--- src/rtl/r5fp_sqrt_issue_pkg.sv ---
// r5fp_sqrt_issue_pkg: shared types and constants for the sqrt issue controller
package r5fp_sqrt_issue_pkg;
  localparam int R5_SIG_W = 23;
  localparam int R5_EXP_W = 8;
  localparam int R5_TAG_W = 4;
  localparam int ST_NV = 4;
  localparam int ST_DZ = 3;
  localparam int ST_OF = 2;
  localparam int ST_UF = 1;
  localparam int ST_NX = 0;
  typedef enum logic [1:0] {IDLE, BUSY, RESP, DRAIN} state_t;
  typedef struct packed {
    logic [R5_SIG_W+R5_EXP_W:0] a;
    logic [2:0]                 rnd;
    logic [R5_TAG_W-1:0]        tag;
  } req_t;
endpackage

--- src/rtl/r5fp_sync_fifo.sv ---
// r5fp_sync_fifo: power-of-two synchronous FIFO with wrapping pointers and clear
module r5fp_sync_fifo #(
  parameter int W     = 8,
  parameter int DEPTH = 2
) (
  input  logic         clk,
  input  logic         reset,
  input  logic         flush,
  input  logic         push,
  input  logic         pop,
  input  logic [W-1:0] din,
  output logic [W-1:0] dout,
  output logic         full,
  output logic         empty
);
  localparam int AW = $clog2(DEPTH);
  logic [W-1:0]  mem [DEPTH];
  logic [AW-1:0] wp, rp;
  logic [AW:0]   cnt;
  assign dout  = mem[rp];
  assign full  = cnt == (AW+1)'(DEPTH);
  assign empty = cnt == '0;
  // storage write, no reset needed since count gates visibility
  always_ff @(posedge clk) if (push) mem[wp] <= din;
  // pointers and occupancy; clear drops every entry
  always_ff @(posedge clk)
    if (reset || flush) begin
      wp  <= '0;
      rp  <= '0;
      cnt <= '0;
    end else begin
      wp  <= push ? wp + 1'b1 : wp;
      rp  <= pop ? rp + 1'b1 : rp;
      cnt <= cnt + (AW+1)'(push) - (AW+1)'(pop);
    end
endmodule

--- src/rtl/r5fp_sqrt_issue_ctrl.sv ---
// r5fp_sqrt_issue_ctrl: queues sqrt requests, launches one at a time, returns results (flush via R5FP_SQRT_FLUSH_EN)
module r5fp_sqrt_issue_ctrl
  import r5fp_sqrt_issue_pkg::*;
#(
  parameter int SIG_W = R5_SIG_W,
  parameter int EXP_W = R5_EXP_W,
  parameter int TAG_W = R5_TAG_W,
  parameter int DEPTH = 2
) (
  input  logic                   clk,
  input  logic                   reset,
  input  logic                   req_valid_i,
  output logic                   req_ready_o,
  input  logic [SIG_W+EXP_W:0]   req_a_i,
  input  logic [2:0]             req_rnd_i,
  input  logic [TAG_W-1:0]       req_tag_i,
  output logic [SIG_W+EXP_W:0]   core_a_o,
  output logic [2:0]             core_rnd_o,
  output logic                   core_strobe_o,
  input  logic                   core_ready_i,
  input  logic                   core_done_i,
  input  logic [SIG_W+EXP_W:0]   core_z_i,
  input  logic [7:0]             core_status_i,
  output logic                   rsp_valid_o,
  input  logic                   rsp_ready_i,
  output logic [SIG_W+EXP_W:0]   rsp_z_o,
  output logic [7:0]             rsp_status_o,
  output logic [TAG_W-1:0]       rsp_tag_o,
  input  logic                   flush_i
);
  state_t           state, next;
  req_t             push_req, head;
  logic             full, empty, push, launch, flush;
  logic [TAG_W-1:0] tag;
`ifdef R5FP_SQRT_FLUSH_EN
  assign flush = flush_i;
`else
  logic unused_flush;
  assign flush        = 1'b0;
  assign unused_flush = flush_i;
`endif
  assign push_req      = '{a: req_a_i, rnd: req_rnd_i, tag: req_tag_i};
  assign req_ready_o   = !full && !reset;
  assign push          = req_valid_i && req_ready_o && !flush;
  assign launch        = !reset && !flush && !empty && core_ready_i &&
                         (state == IDLE || (state == RESP && rsp_ready_i));
  assign core_strobe_o = launch;
  assign rsp_valid_o   = state == RESP;
  r5fp_sync_fifo #(.W($bits(req_t)), .DEPTH(DEPTH)) u_fifo (
    .clk  (clk),
    .reset(reset),
    .flush(flush),
    .push (push),
    .pop  (launch),
    .din  (push_req),
    .dout (head),
    .full (full),
    .empty(empty)
  );
  // state register
  always_ff @(posedge clk) state <= reset ? IDLE : next;
  // next state: launch, wait for done, hold response, or drain a flushed op
  always_comb begin
    next = state;
    case (state)
      IDLE:    next = launch ? BUSY : IDLE;
      BUSY:    next = flush ? (core_done_i ? IDLE : DRAIN) : (core_done_i ? RESP : BUSY);
      RESP:    next = launch ? BUSY : (flush || rsp_ready_i) ? IDLE : RESP;
      default: next = core_done_i ? IDLE : DRAIN;
    endcase
  end
  // operand and tag held for the core from launch until the next launch
  always_ff @(posedge clk)
    if (reset) begin
      core_a_o   <= '0;
      core_rnd_o <= '0;
      tag        <= '0;
    end else if (launch) begin
      core_a_o   <= head.a;
      core_rnd_o <= head.rnd;
      tag        <= head.tag;
    end
  // response capture on the core's done pulse, frozen until the next result
  always_ff @(posedge clk)
    if (reset) begin
      rsp_z_o      <= '0;
      rsp_status_o <= '0;
      rsp_tag_o    <= '0;
    end else if (state == BUSY && core_done_i && !flush) begin
      rsp_z_o      <= core_z_i;
      rsp_status_o <= core_status_i;
      rsp_tag_o    <= tag;
    end
endmodule

--- config.mk ---
export PLATFORM = asap7
export DESIGN_NAME = r5fp_sqrt_issue_ctrl
export DESIGN_NICKNAME = d
export VERILOG_FILES = /design/src/rtl/r5fp_sqrt_issue_pkg.sv /design/src/rtl/r5fp_sync_fifo.sv /design/src/rtl/r5fp_sqrt_issue_ctrl.sv
export SDC_FILE = /design/constraint.sdc
export NUM_CORES = 1
export LEC_CHECK = 0
export BUFFER_PORTS_ARGS = -buffer_cell BUFx2_ASAP7_75t_R
export CAP_MARGIN = 10
export CORE_AREA = 1 1 20.2 20.4
export CORNER = WC
export DETAILED_ROUTE_END_ITERATION = 8
export DIE_AREA = 0 0 21.2 21.4
export GPL_TIMING_DRIVEN = 0
export HOLD_SLACK_MARGIN = 6.0
export SYNTH_ARGS = -nofsm -noshare
export SYNTH_HDL_FRONTEND = slang
export SYNTH_SLANG_ARGS = --single-unit
--- constraint.sdc ---
# times in ps, capacitances in fF
create_clock -name clk -period 540 [get_ports clk]
set_input_delay 108 -clock clk [delete_from_list [all_inputs] [get_ports clk]]
set_output_delay 108 -clock clk [all_outputs]
set_load 5 [all_outputs]
==> run_results.csv, run 1 <==
group,metric,value,unit
sta,drv_slew,0,
floorplanning,fp.dieW,21.2,um
route,viasPerCell,6.48,
synth,synth-simple-area-share,0.148,
route,vias,7993,
final_layout,multi_input_area,42.2,um2
route,firstDrtPassIters,3,
place,place_ws,25.0,ps
power_and_ir_drop,peakVddDrop,2.15,mV
final_layout,diodes,0,
clock_network,cts-root-buf,"BUFx4",
critical_path,startpoint_type,"flop",
synth,yosys_warnings,1,
route,wire_per_inst,2.13,um
synth,synth_comb_area_leader,"compound AO/OA/AOI/OAI gates",
global_route,grt_pass1_wl,4000,um
sta,finalCritPeriodShare,0.969,
synth,postSynthAreaPerCell,0.125,um2
clock_network,cts_sinks,167,
critical_path,cp_slowest_cell,"DFFHQNx1",
sta,setup_tns,0,ps
synth,synth_xor_area_frac,0.00147,
critical_path,crit_required,432,ps
sta,max_clock_freq,1.91,GHz
synth,synthCells,873,
sta,slew_headroom,0.662,
route,ant_nets,0,
critical_path,end_kind,"output pin",
global_route,grt_overflow_total,0,
place,hpwl,1910,um
floorplanning,core,367,um2
route,first_iter_violations,74,
power_and_ir_drop,leakage,1910,nW
floorplanning,die_area,454,um2
floorplanning,fp-row-count,71,
final_layout,ff_latch_area,48.7,um2
sta,rsz0062_at_grt,"yes",
worst_hold_path,hold_class,"in -> reg",
route,drc,0,
clock_network,max-clock-path-buffers,2,
critical_path,crit_top_cell,"BUFx6f",
synth,synthesis.nets,959,
clock_network,path_clk_slew,28,ps
flow_run,max_cap_violations,0,
critical_path,critical_path_class,"reg -> out",
synth,synth_cell_types,21,
place,port-buffer-count,166,
sta,hold_violations,0,
final_layout,instances_no_fill,1234,
clock_network,insertion_delay,129,ps
floorplanning,io_pins,168,
synth,synth-compound-area-share,0.237,
outcome,status,"complete, no violations",
clock_network,cts_tree,"built",
power_and_ir_drop,powerDensity,5960,nW/um2
global_route,gr-usage-all-layers,0.0712,
critical_path,crit_chain,"AND2x2 -> OR4x1 -> BUFx6f -> INVx8 -> BUFx12f -> BUFx6f",
critical_path,cpPeakStageDelay,82,ps
global_route,grt_pass1_vias,7337,
floorplanning,dieHeight,21.4,um
critical_path,crit_arrival,415,ps
place,place_congestion,0.527,
sta,finalCriticalPeriod,523,ps
sta,setup_viol,0,
place,place_inst,1181,
synth,yosysSeqAreaShare,0.446,
final_layout,fillers,1861,
sta,finalClockSkew,9.02,ps
critical_path,crit_fanout,10,
clock_network,cts_buffers,17,
sta,whs,14.0,ps
final_layout,finish.net_count,1165,
synth,syn_area,109,um2
floorplanning,initial_core_util,0.297,
final_layout,area_delta_synth_final,22.4,%
synth,yosys.area_share.adder,0,
sta,tightest_slew,108,ps
global_route,grt_max_degree,17,
power_and_ir_drop,finalPower,797,uW
synth,synth_seq_cells,167,
sta,fin_ws,16.9,ps
route,totalWireLength,2630,um
clock_network,htreeDepth,4,
final_layout,layout-drive-gt1-share,0.495,
-- per-stage QoR --
step | cell area [um2] | util
final | 134 | 0.364
after global routing | 134 | 0.364
after CTS | 133 | 0.361
after detailed placement | 126 | 0.342
after global placement | 126 | 0.342
after floorplan | 109 | -
-- what timing repair did --
item	4_1_cts	5_1_grt
pin swaps	2	1
setup buffers	5	1
hold buffers	1	15
setup endpoints to repair	1	2
gates resized for setup	11	0
endpoints found under the hold margin	1	15
-- layout by cell type (no fill, tap or decap), types with 40 or more instances in the layout --
master,instances
AND3x1,41
AO21x1,79
AOI21x1,40
BUFx2,295
DFFHQNx1,167
INVx1,123
NAND2x1,53
OA211x2,86
OA21x2,41
OR3x1,43
-- synth_stat cells (all sizes together) --
cell,count,area share
DFFHQN,167,0.45
BUF,149,0.12
INV,125,0.050
OA211,86,0.092
AO21,79,0.063
NAND2,53,0.042
OR3,43,0.034
AND3,41,0.033
OA21,41,0.038
AOI21,40,0.043
OR2,38,0.030
AND2,4,0.0032
NOR2,3,0.0024
AND4,1,0.00093
AO221,1,0.0013
OR4,1,0.00093
XOR2,1,0.0015
-- worst paths after layout --
kind | from | endpoint | slack, ps | cells past startpoint
max | u_fifo.cnt[1]$_SDFF_PP0_ | core_strobe_o | 17 | 6
min | req_a_i[12] | u_fifo.mem[0][19]$_DFFE_PP_ | 14 | 2
max reg2reg | u_fifo.cnt[1]$_SDFF_PP0_ | core_rnd_o[0]$_SDFFE_PP0P_ | 88 | 8
min reg2reg | u_fifo.mem[1][3]$_DFFE_PP_ | u_fifo.mem[1][3]$_DFFE_PP_ | 97 | 2
-- flip-flops by register name, summed over array words and instances, names as in the netlist --
register and flops:
u_fifo.wp 1, rsp_z_o 32, core_rnd_o 3, u_fifo.mem 78, u_fifo.rp 1, state 2
tag 4, rsp_status_o 8, rsp_tag_o 4, u_fifo.cnt 2, core_a_o 32
-- layer usage --
metal	up-vias	routed length, um	track usage
M1	3191	-	-
M2	4302	1150	0.170
M3	426	1150	0.128
M4	74	251	0.0294
M5	0	71	0.0217
M6	0	0	0
M7	-	0	0
-- power breakdown --
group          total [mW]  switching, mW  internal [mW]
logic               0.152         0.0721         0.0783
registers           0.367         0.0173          0.350
clock network       0.278          0.123          0.154
total               0.797          0.213          0.582
-- cells by family after synthesis --
| kind of cell | after synthesis |
|---|---|
| xor gates and xnor gates | 1 |
| and+or+nand+nor | 184 |
| DFF | 167 |
| AOI/OAI and AO/OA | 247 |
| buffers and inverters | 274 |
-- layout make-up --
class | instances | area share
clock buffers | 21 | 0.0348
flip-flops and latches | 167 | 0.364
plain buffers | 148 | 0.0968
clock inverters | 11 | 0.0132
multi-input cells | 432 | 0.316
repair buffers | 188 | 0.103
well taps | 142 | 0.0310
inverters | 125 | 0.0417
-- critical path: cells and delay by family, from the launching register on --
family / cells / cell delay (ps)
DFF: 1 / 82
buffers and inverters: 4 / 100
and+or+nand+nor: 2 / 99
(Power assumes the default switching activity.)
==> inputs of run 2 (changes only) <==
==> constraint.sdc (replaced) <==
# times in ps, capacitances in fF
create_clock -name clk -period 540 [get_ports clk]
set_input_delay 54 -clock clk [delete_from_list [all_inputs] [get_ports clk]]
set_output_delay 54 -clock clk [all_outputs]
set_load 5 [all_outputs]
==> run_results.csv, run 2 (same netlist as run 1, synthesis figures left out) <==
group,metric,value,unit
floorplanning,initial_core_util,0.297,
final_layout,top_register,"u_fifo.mem",
clock_network,max-clock-path-buffers,2,
clock_network,cts_buffers,17,
final_layout,instances_no_fill,1318,
sta,rsz0062_at_grt,"no",
global_route,grt_pass1_vias,7780,
final_layout,finish.net_count,1249,
final_layout,final_common_cell,"BUFx2",
power_and_ir_drop,peakVddDrop,2.41,mV
global_route,grt_max_degree,17,
critical_path,crit_arrival,454,ps
sta,drv_slew,0,
clock_network,cts_sinks,167,
sta,hold_violations,0,
critical_path,critical_path_class,"reg -> out",
route,ant_nets,0,
final_layout,largest_reg_flops,78,
outcome,status,"complete, no violations",
route,totalWireLength,2670,um
route,viasPerCell,6.34,
place,place_congestion,0.527,
power_and_ir_drop,powerDensity,5760,nW/um2
floorplanning,fp.dieW,21.2,um
clock_network,cts_tree,"built",
route,firstDrtPassIters,3,
clock_network,cts-root-buf,"BUFx4",
floorplanning,io_pins,168,
global_route,gr-usage-all-layers,0.0722,
critical_path,startpoint_type,"flop",
critical_path,end_kind,"output pin",
sta,fin_ws,31.6,ps
place,place_ws,72.3,ps
sta,finalCriticalPeriod,508,ps
route,first_iter_violations,90,
floorplanning,die_area,454,um2
power_and_ir_drop,finalPower,804,uW
sta,finalClockSkew,8.69,ps
flow_run,max_cap_violations,0,
sta,whs,11.0,ps
final_layout,fillers,1884,
floorplanning,fp-row-count,71,
floorplanning,dieHeight,21.4,um
worst_hold_path,hold_class,"in -> reg",
final_layout,diodes,0,
route,vias,8354,
route,drc,0,
sta,slew_headroom,0.688,
global_route,grt_overflow_total,0,
power_and_ir_drop,leakage,1970,nW
final_layout,area_delta_synth_final,27.8,%
clock_network,htreeDepth,4,
sta,finalCritPeriodShare,0.942,
clock_network,insertion_delay,127,ps
global_route,grt_pass1_wl,4110,um
clock_network,path_clk_slew,27,ps
sta,max_clock_freq,1.97,GHz
place,hpwl,1910,um
final_layout,layout_common_cells,"BUFx2, DFFHQNx1, INVx1, OA211x2, AO21x1",
place,place_inst,1181,
sta,tightest_slew,99.8,ps
final_layout,top_regs,"u_fifo.mem: 78 flops, core_a_o: 32 flops, rsp_z_o: 32 flops",
place,port-buffer-count,166,
floorplanning,core,367,um2
sta,setup_tns,0,ps
critical_path,crit_fanout,18,
sta,setup_viol,0,
route,wire_per_inst,2.02,um
final_layout,layout-drive-gt1-share,0.531,
critical_path,crit_required,486,ps
## run 2: cell count changes in the layout (fill, tap and decap cells not counted), sizes merged
cell  delta
BUF     +84
## run 2: metal layers
layer  up-vias  wire [um]  GRT usage
M1        3359          -          -
M2        4502       1180      0.172
M3         421       1190      0.135
M4          72        227     0.0266
M5           0         70     0.0196
M6           0          0          0
M7           -          0          0
## run 2: timing repair
action	4_1_cts	5_1_grt
setup buffers	3	0
endpoints found under the setup margin	1	1
endpoints found under the hold margin	82	17
hold buffers	86	17
gates resized for setup	3	0
## run 2: path summary, 6_finish.rpt
| path | start | to | slack (ps) | cells past startpoint |
|---|---|---|---|---|
| min | core_done_i | state[0]$_SDFF_PP0_ | 11 | 5 |
| max reg2reg | state[1]$_SDFF_PP0_ | core_a_o[29]$_SDFFE_PP0P_ | 96 | 7 |
| min reg2reg | u_fifo.mem[1][32]$_DFFE_PP_ | u_fifo.mem[1][32]$_DFFE_PP_ | 97 | 2 |
| max | state[1]$_SDFF_PP0_ | core_strobe_o | 32 | 5 |
## run 2: power by group
group          switching (mW)  internal [mW]  leakage [nW]
combinational          0.0740         0.0840          1390
sequential             0.0173          0.350           461
clock                   0.123          0.154           118
total                   0.215          0.588          1970
## run 2: final cells by class
| class | count | area [um2] | share of cell area |
|---|---|---|---|
| sequential | 167 | 48.7 | 0.349 |
| multi-input combinational | 432 | 42.2 | 0.302 |
| timing repair buffer | 272 | 19.8 | 0.142 |
| buffer | 148 | 12.8 | 0.0914 |
| inverter | 125 | 5.51 | 0.0395 |
| clock buffer | 21 | 4.65 | 0.0333 |
| tap | 142 | 4.14 | 0.0297 |
| clock inverter | 11 | 1.76 | 0.0126 |
## run 2: through the flow
stage	utilization	instance area, um2
after detailed placement	0.342	126
after CTS	0.377	138
after floorplan	-	109
after global placement	0.342	126
final	0.380	140
after global routing	0.380	140
## run 2: worst max-delay path, cell delays in order (launching register included)
cell and delay [ps]:
DFFHQNx1 86, NOR2x1 33, OR4x1 64, BUFx6f 39, INVx3 44, BUFx3 53
==> inputs of run 3 (changes only) <==
Clock period 540 ps to 504 ps, I/O delays scaled along.
==> run_results.csv, run 3 (same netlist as run 1, synthesis figures left out) <==
group,metric,value,unit
route,viasPerCell,6.28,
sta,rsz0062_at_grt,"no",
global_route,grt_max_degree,17,
final_layout,layout_common_cells,"BUFx2, DFFHQNx1, INVx1, OA211x2, AO21x1",
power_and_ir_drop,peakVddDrop,2.50,mV
global_route,gr-usage-all-layers,0.0726,
clock_network,htreeDepth,4,
floorplanning,dieHeight,21.4,um
sta,tightest_slew,101,ps
clock_network,max-clock-path-buffers,2,
floorplanning,die_area,454,um2
final_layout,final_common_cell,"BUFx2",
route,totalWireLength,2690,um
critical_path,crit_required,610,ps
route,ant_nets,0,
sta,setup_viol,0,
critical_path,critical_path_class,"reg -> reg",
sta,finalClockSkew,8.05,ps
clock_network,cts_tree,"built",
critical_path,end_kind,"flop",
outcome,status,"complete, no violations",
power_and_ir_drop,leakage,2000,nW
power_and_ir_drop,powerDensity,6140,nW/um2
final_layout,ff_latch_area,48.7,um2
clock_network,cts-root-buf,"BUFx4",
clock_network,cts_sinks,167,
global_route,grt_pass1_wl,4140,um
route,wire_per_inst,2.00,um
clock_network,insertion_delay,127,ps
critical_path,crit_fanout,10,
sta,whs,17.2,ps
critical_path,crit_arrival,570,ps
place,port-buffer-count,166,
clock_network,path_clk_slew,26,ps
route,first_iter_violations,78,
final_layout,finish.net_count,1273,
final_layout,diodes,0,
final_layout,fillers,1886,
route,vias,8423,
sta,hold_violations,0,
place,hpwl,1910,um
final_layout,multi_input_area,42.2,um2
route,drc,0,
final_layout,area_delta_synth_final,29.4,%
sta,max_clock_freq,2.15,GHz
final_layout,top_register,"u_fifo.mem",
floorplanning,core,367,um2
floorplanning,io_pins,168,
final_layout,top_regs,"u_fifo.mem: 78 flops, core_a_o: 32 flops, rsp_z_o: 32 flops",
route,firstDrtPassIters,3,
floorplanning,initial_core_util,0.297,
place,place_congestion,0.527,
sta,finalCritPeriodShare,0.921,
global_route,grt_overflow_total,0,
sta,setup_tns,0,ps
sta,drv_slew,0,
flow_run,max_cap_violations,0,
worst_hold_path,hold_class,"in -> reg",
critical_path,startpoint_type,"flop",
floorplanning,fp-row-count,71,
global_route,grt_pass1_vias,7912,
final_layout,largest_reg_flops,78,
final_layout,layout-drive-gt1-share,0.540,
sta,slew_headroom,0.684,
clock_network,cts_buffers,17,
sta,finalCriticalPeriod,464,ps
floorplanning,fp.dieW,21.2,um
[run 3: path summary, 6_finish.rpt]
kind                                                  from                          end  slack [ps]  cells after the start
worst max register to register    u_fifo.cnt[0]$_SDFF_PP0_  u_fifo.mem[0][33]$_DFFE_PP_          40                      9
worst min register to register  u_fifo.mem[1][3]$_DFFE_PP_   u_fifo.mem[1][3]$_DFFE_PP_          97                      2
worst max-delay path              u_fifo.cnt[0]$_SDFF_PP0_  u_fifo.mem[0][33]$_DFFE_PP_          40                      9
worst min-delay path                                 reset          state[1]$_SDFF_PP0_          17                      5
[run 3: layer usage]
layer	GRT usage	routed length, um	vias up	part of all wire
M7	0	0	-	0
M6	0	0	0	0
M5	0.0196	71	0	0.026
M4	0.0266	226	66	0.084
M3	0.137	1210	419	0.45
M2	0.173	1180	4531	0.44
M1	-	-	3407	-
[run 3: stage by stage]
stage	util	total power, mW	setup slack, ps	cells	instance area, um2
final	0.385	0.869	39.6	1342	141
after global routing	0.385	0.896	16.5	1342	141
after CTS	0.381	0.873	5.62	1322	140
after detailed placement	0.342	0.565	36.3	1181	126
after global placement	0.342	0.564	35.5	1181	126
after floorplan	-	0.532	87.1	873	109
[run 3: layout make-up]
class	instances	share of cell area
inverter	125	0.0392
sequential	167	0.344
tap	142	0.0293
clock buffer	21	0.0329
buffer	148	0.0902
clock inverter	11	0.0125
multi-input combinational	432	0.299
timing repair buffer	296	0.153
[run 3: critical path: stages, from the launching register on]
cell	delay, ps
DFFHQNx1	81
BUFx2	47
INVx1	29
OA211x2	45
BUFx3	42
AND2x2	44
BUFx3	43
BUFx3	47
AO21x1	34
BUFx2	25
[run 3: timing repair]
action | in CTS | in global routing
endpoints found under the setup margin | 1 | 1
setup buffers | 4 | 1
pin swaps | 1 | 1
hold buffers | 105 | 20
resized for setup | 6 | 2
endpoints found under the hold margin | 82 | 20
[run 3: where the power goes]
group / switching, mW / leakage, nW / total [mW] / internal (mW)
Combinational: 0.0811 / 1420 / 0.178 / 0.0954
Clock: 0.132 / 118 / 0.298 / 0.165
Sequential: 0.0186 / 461 / 0.394 / 0.375
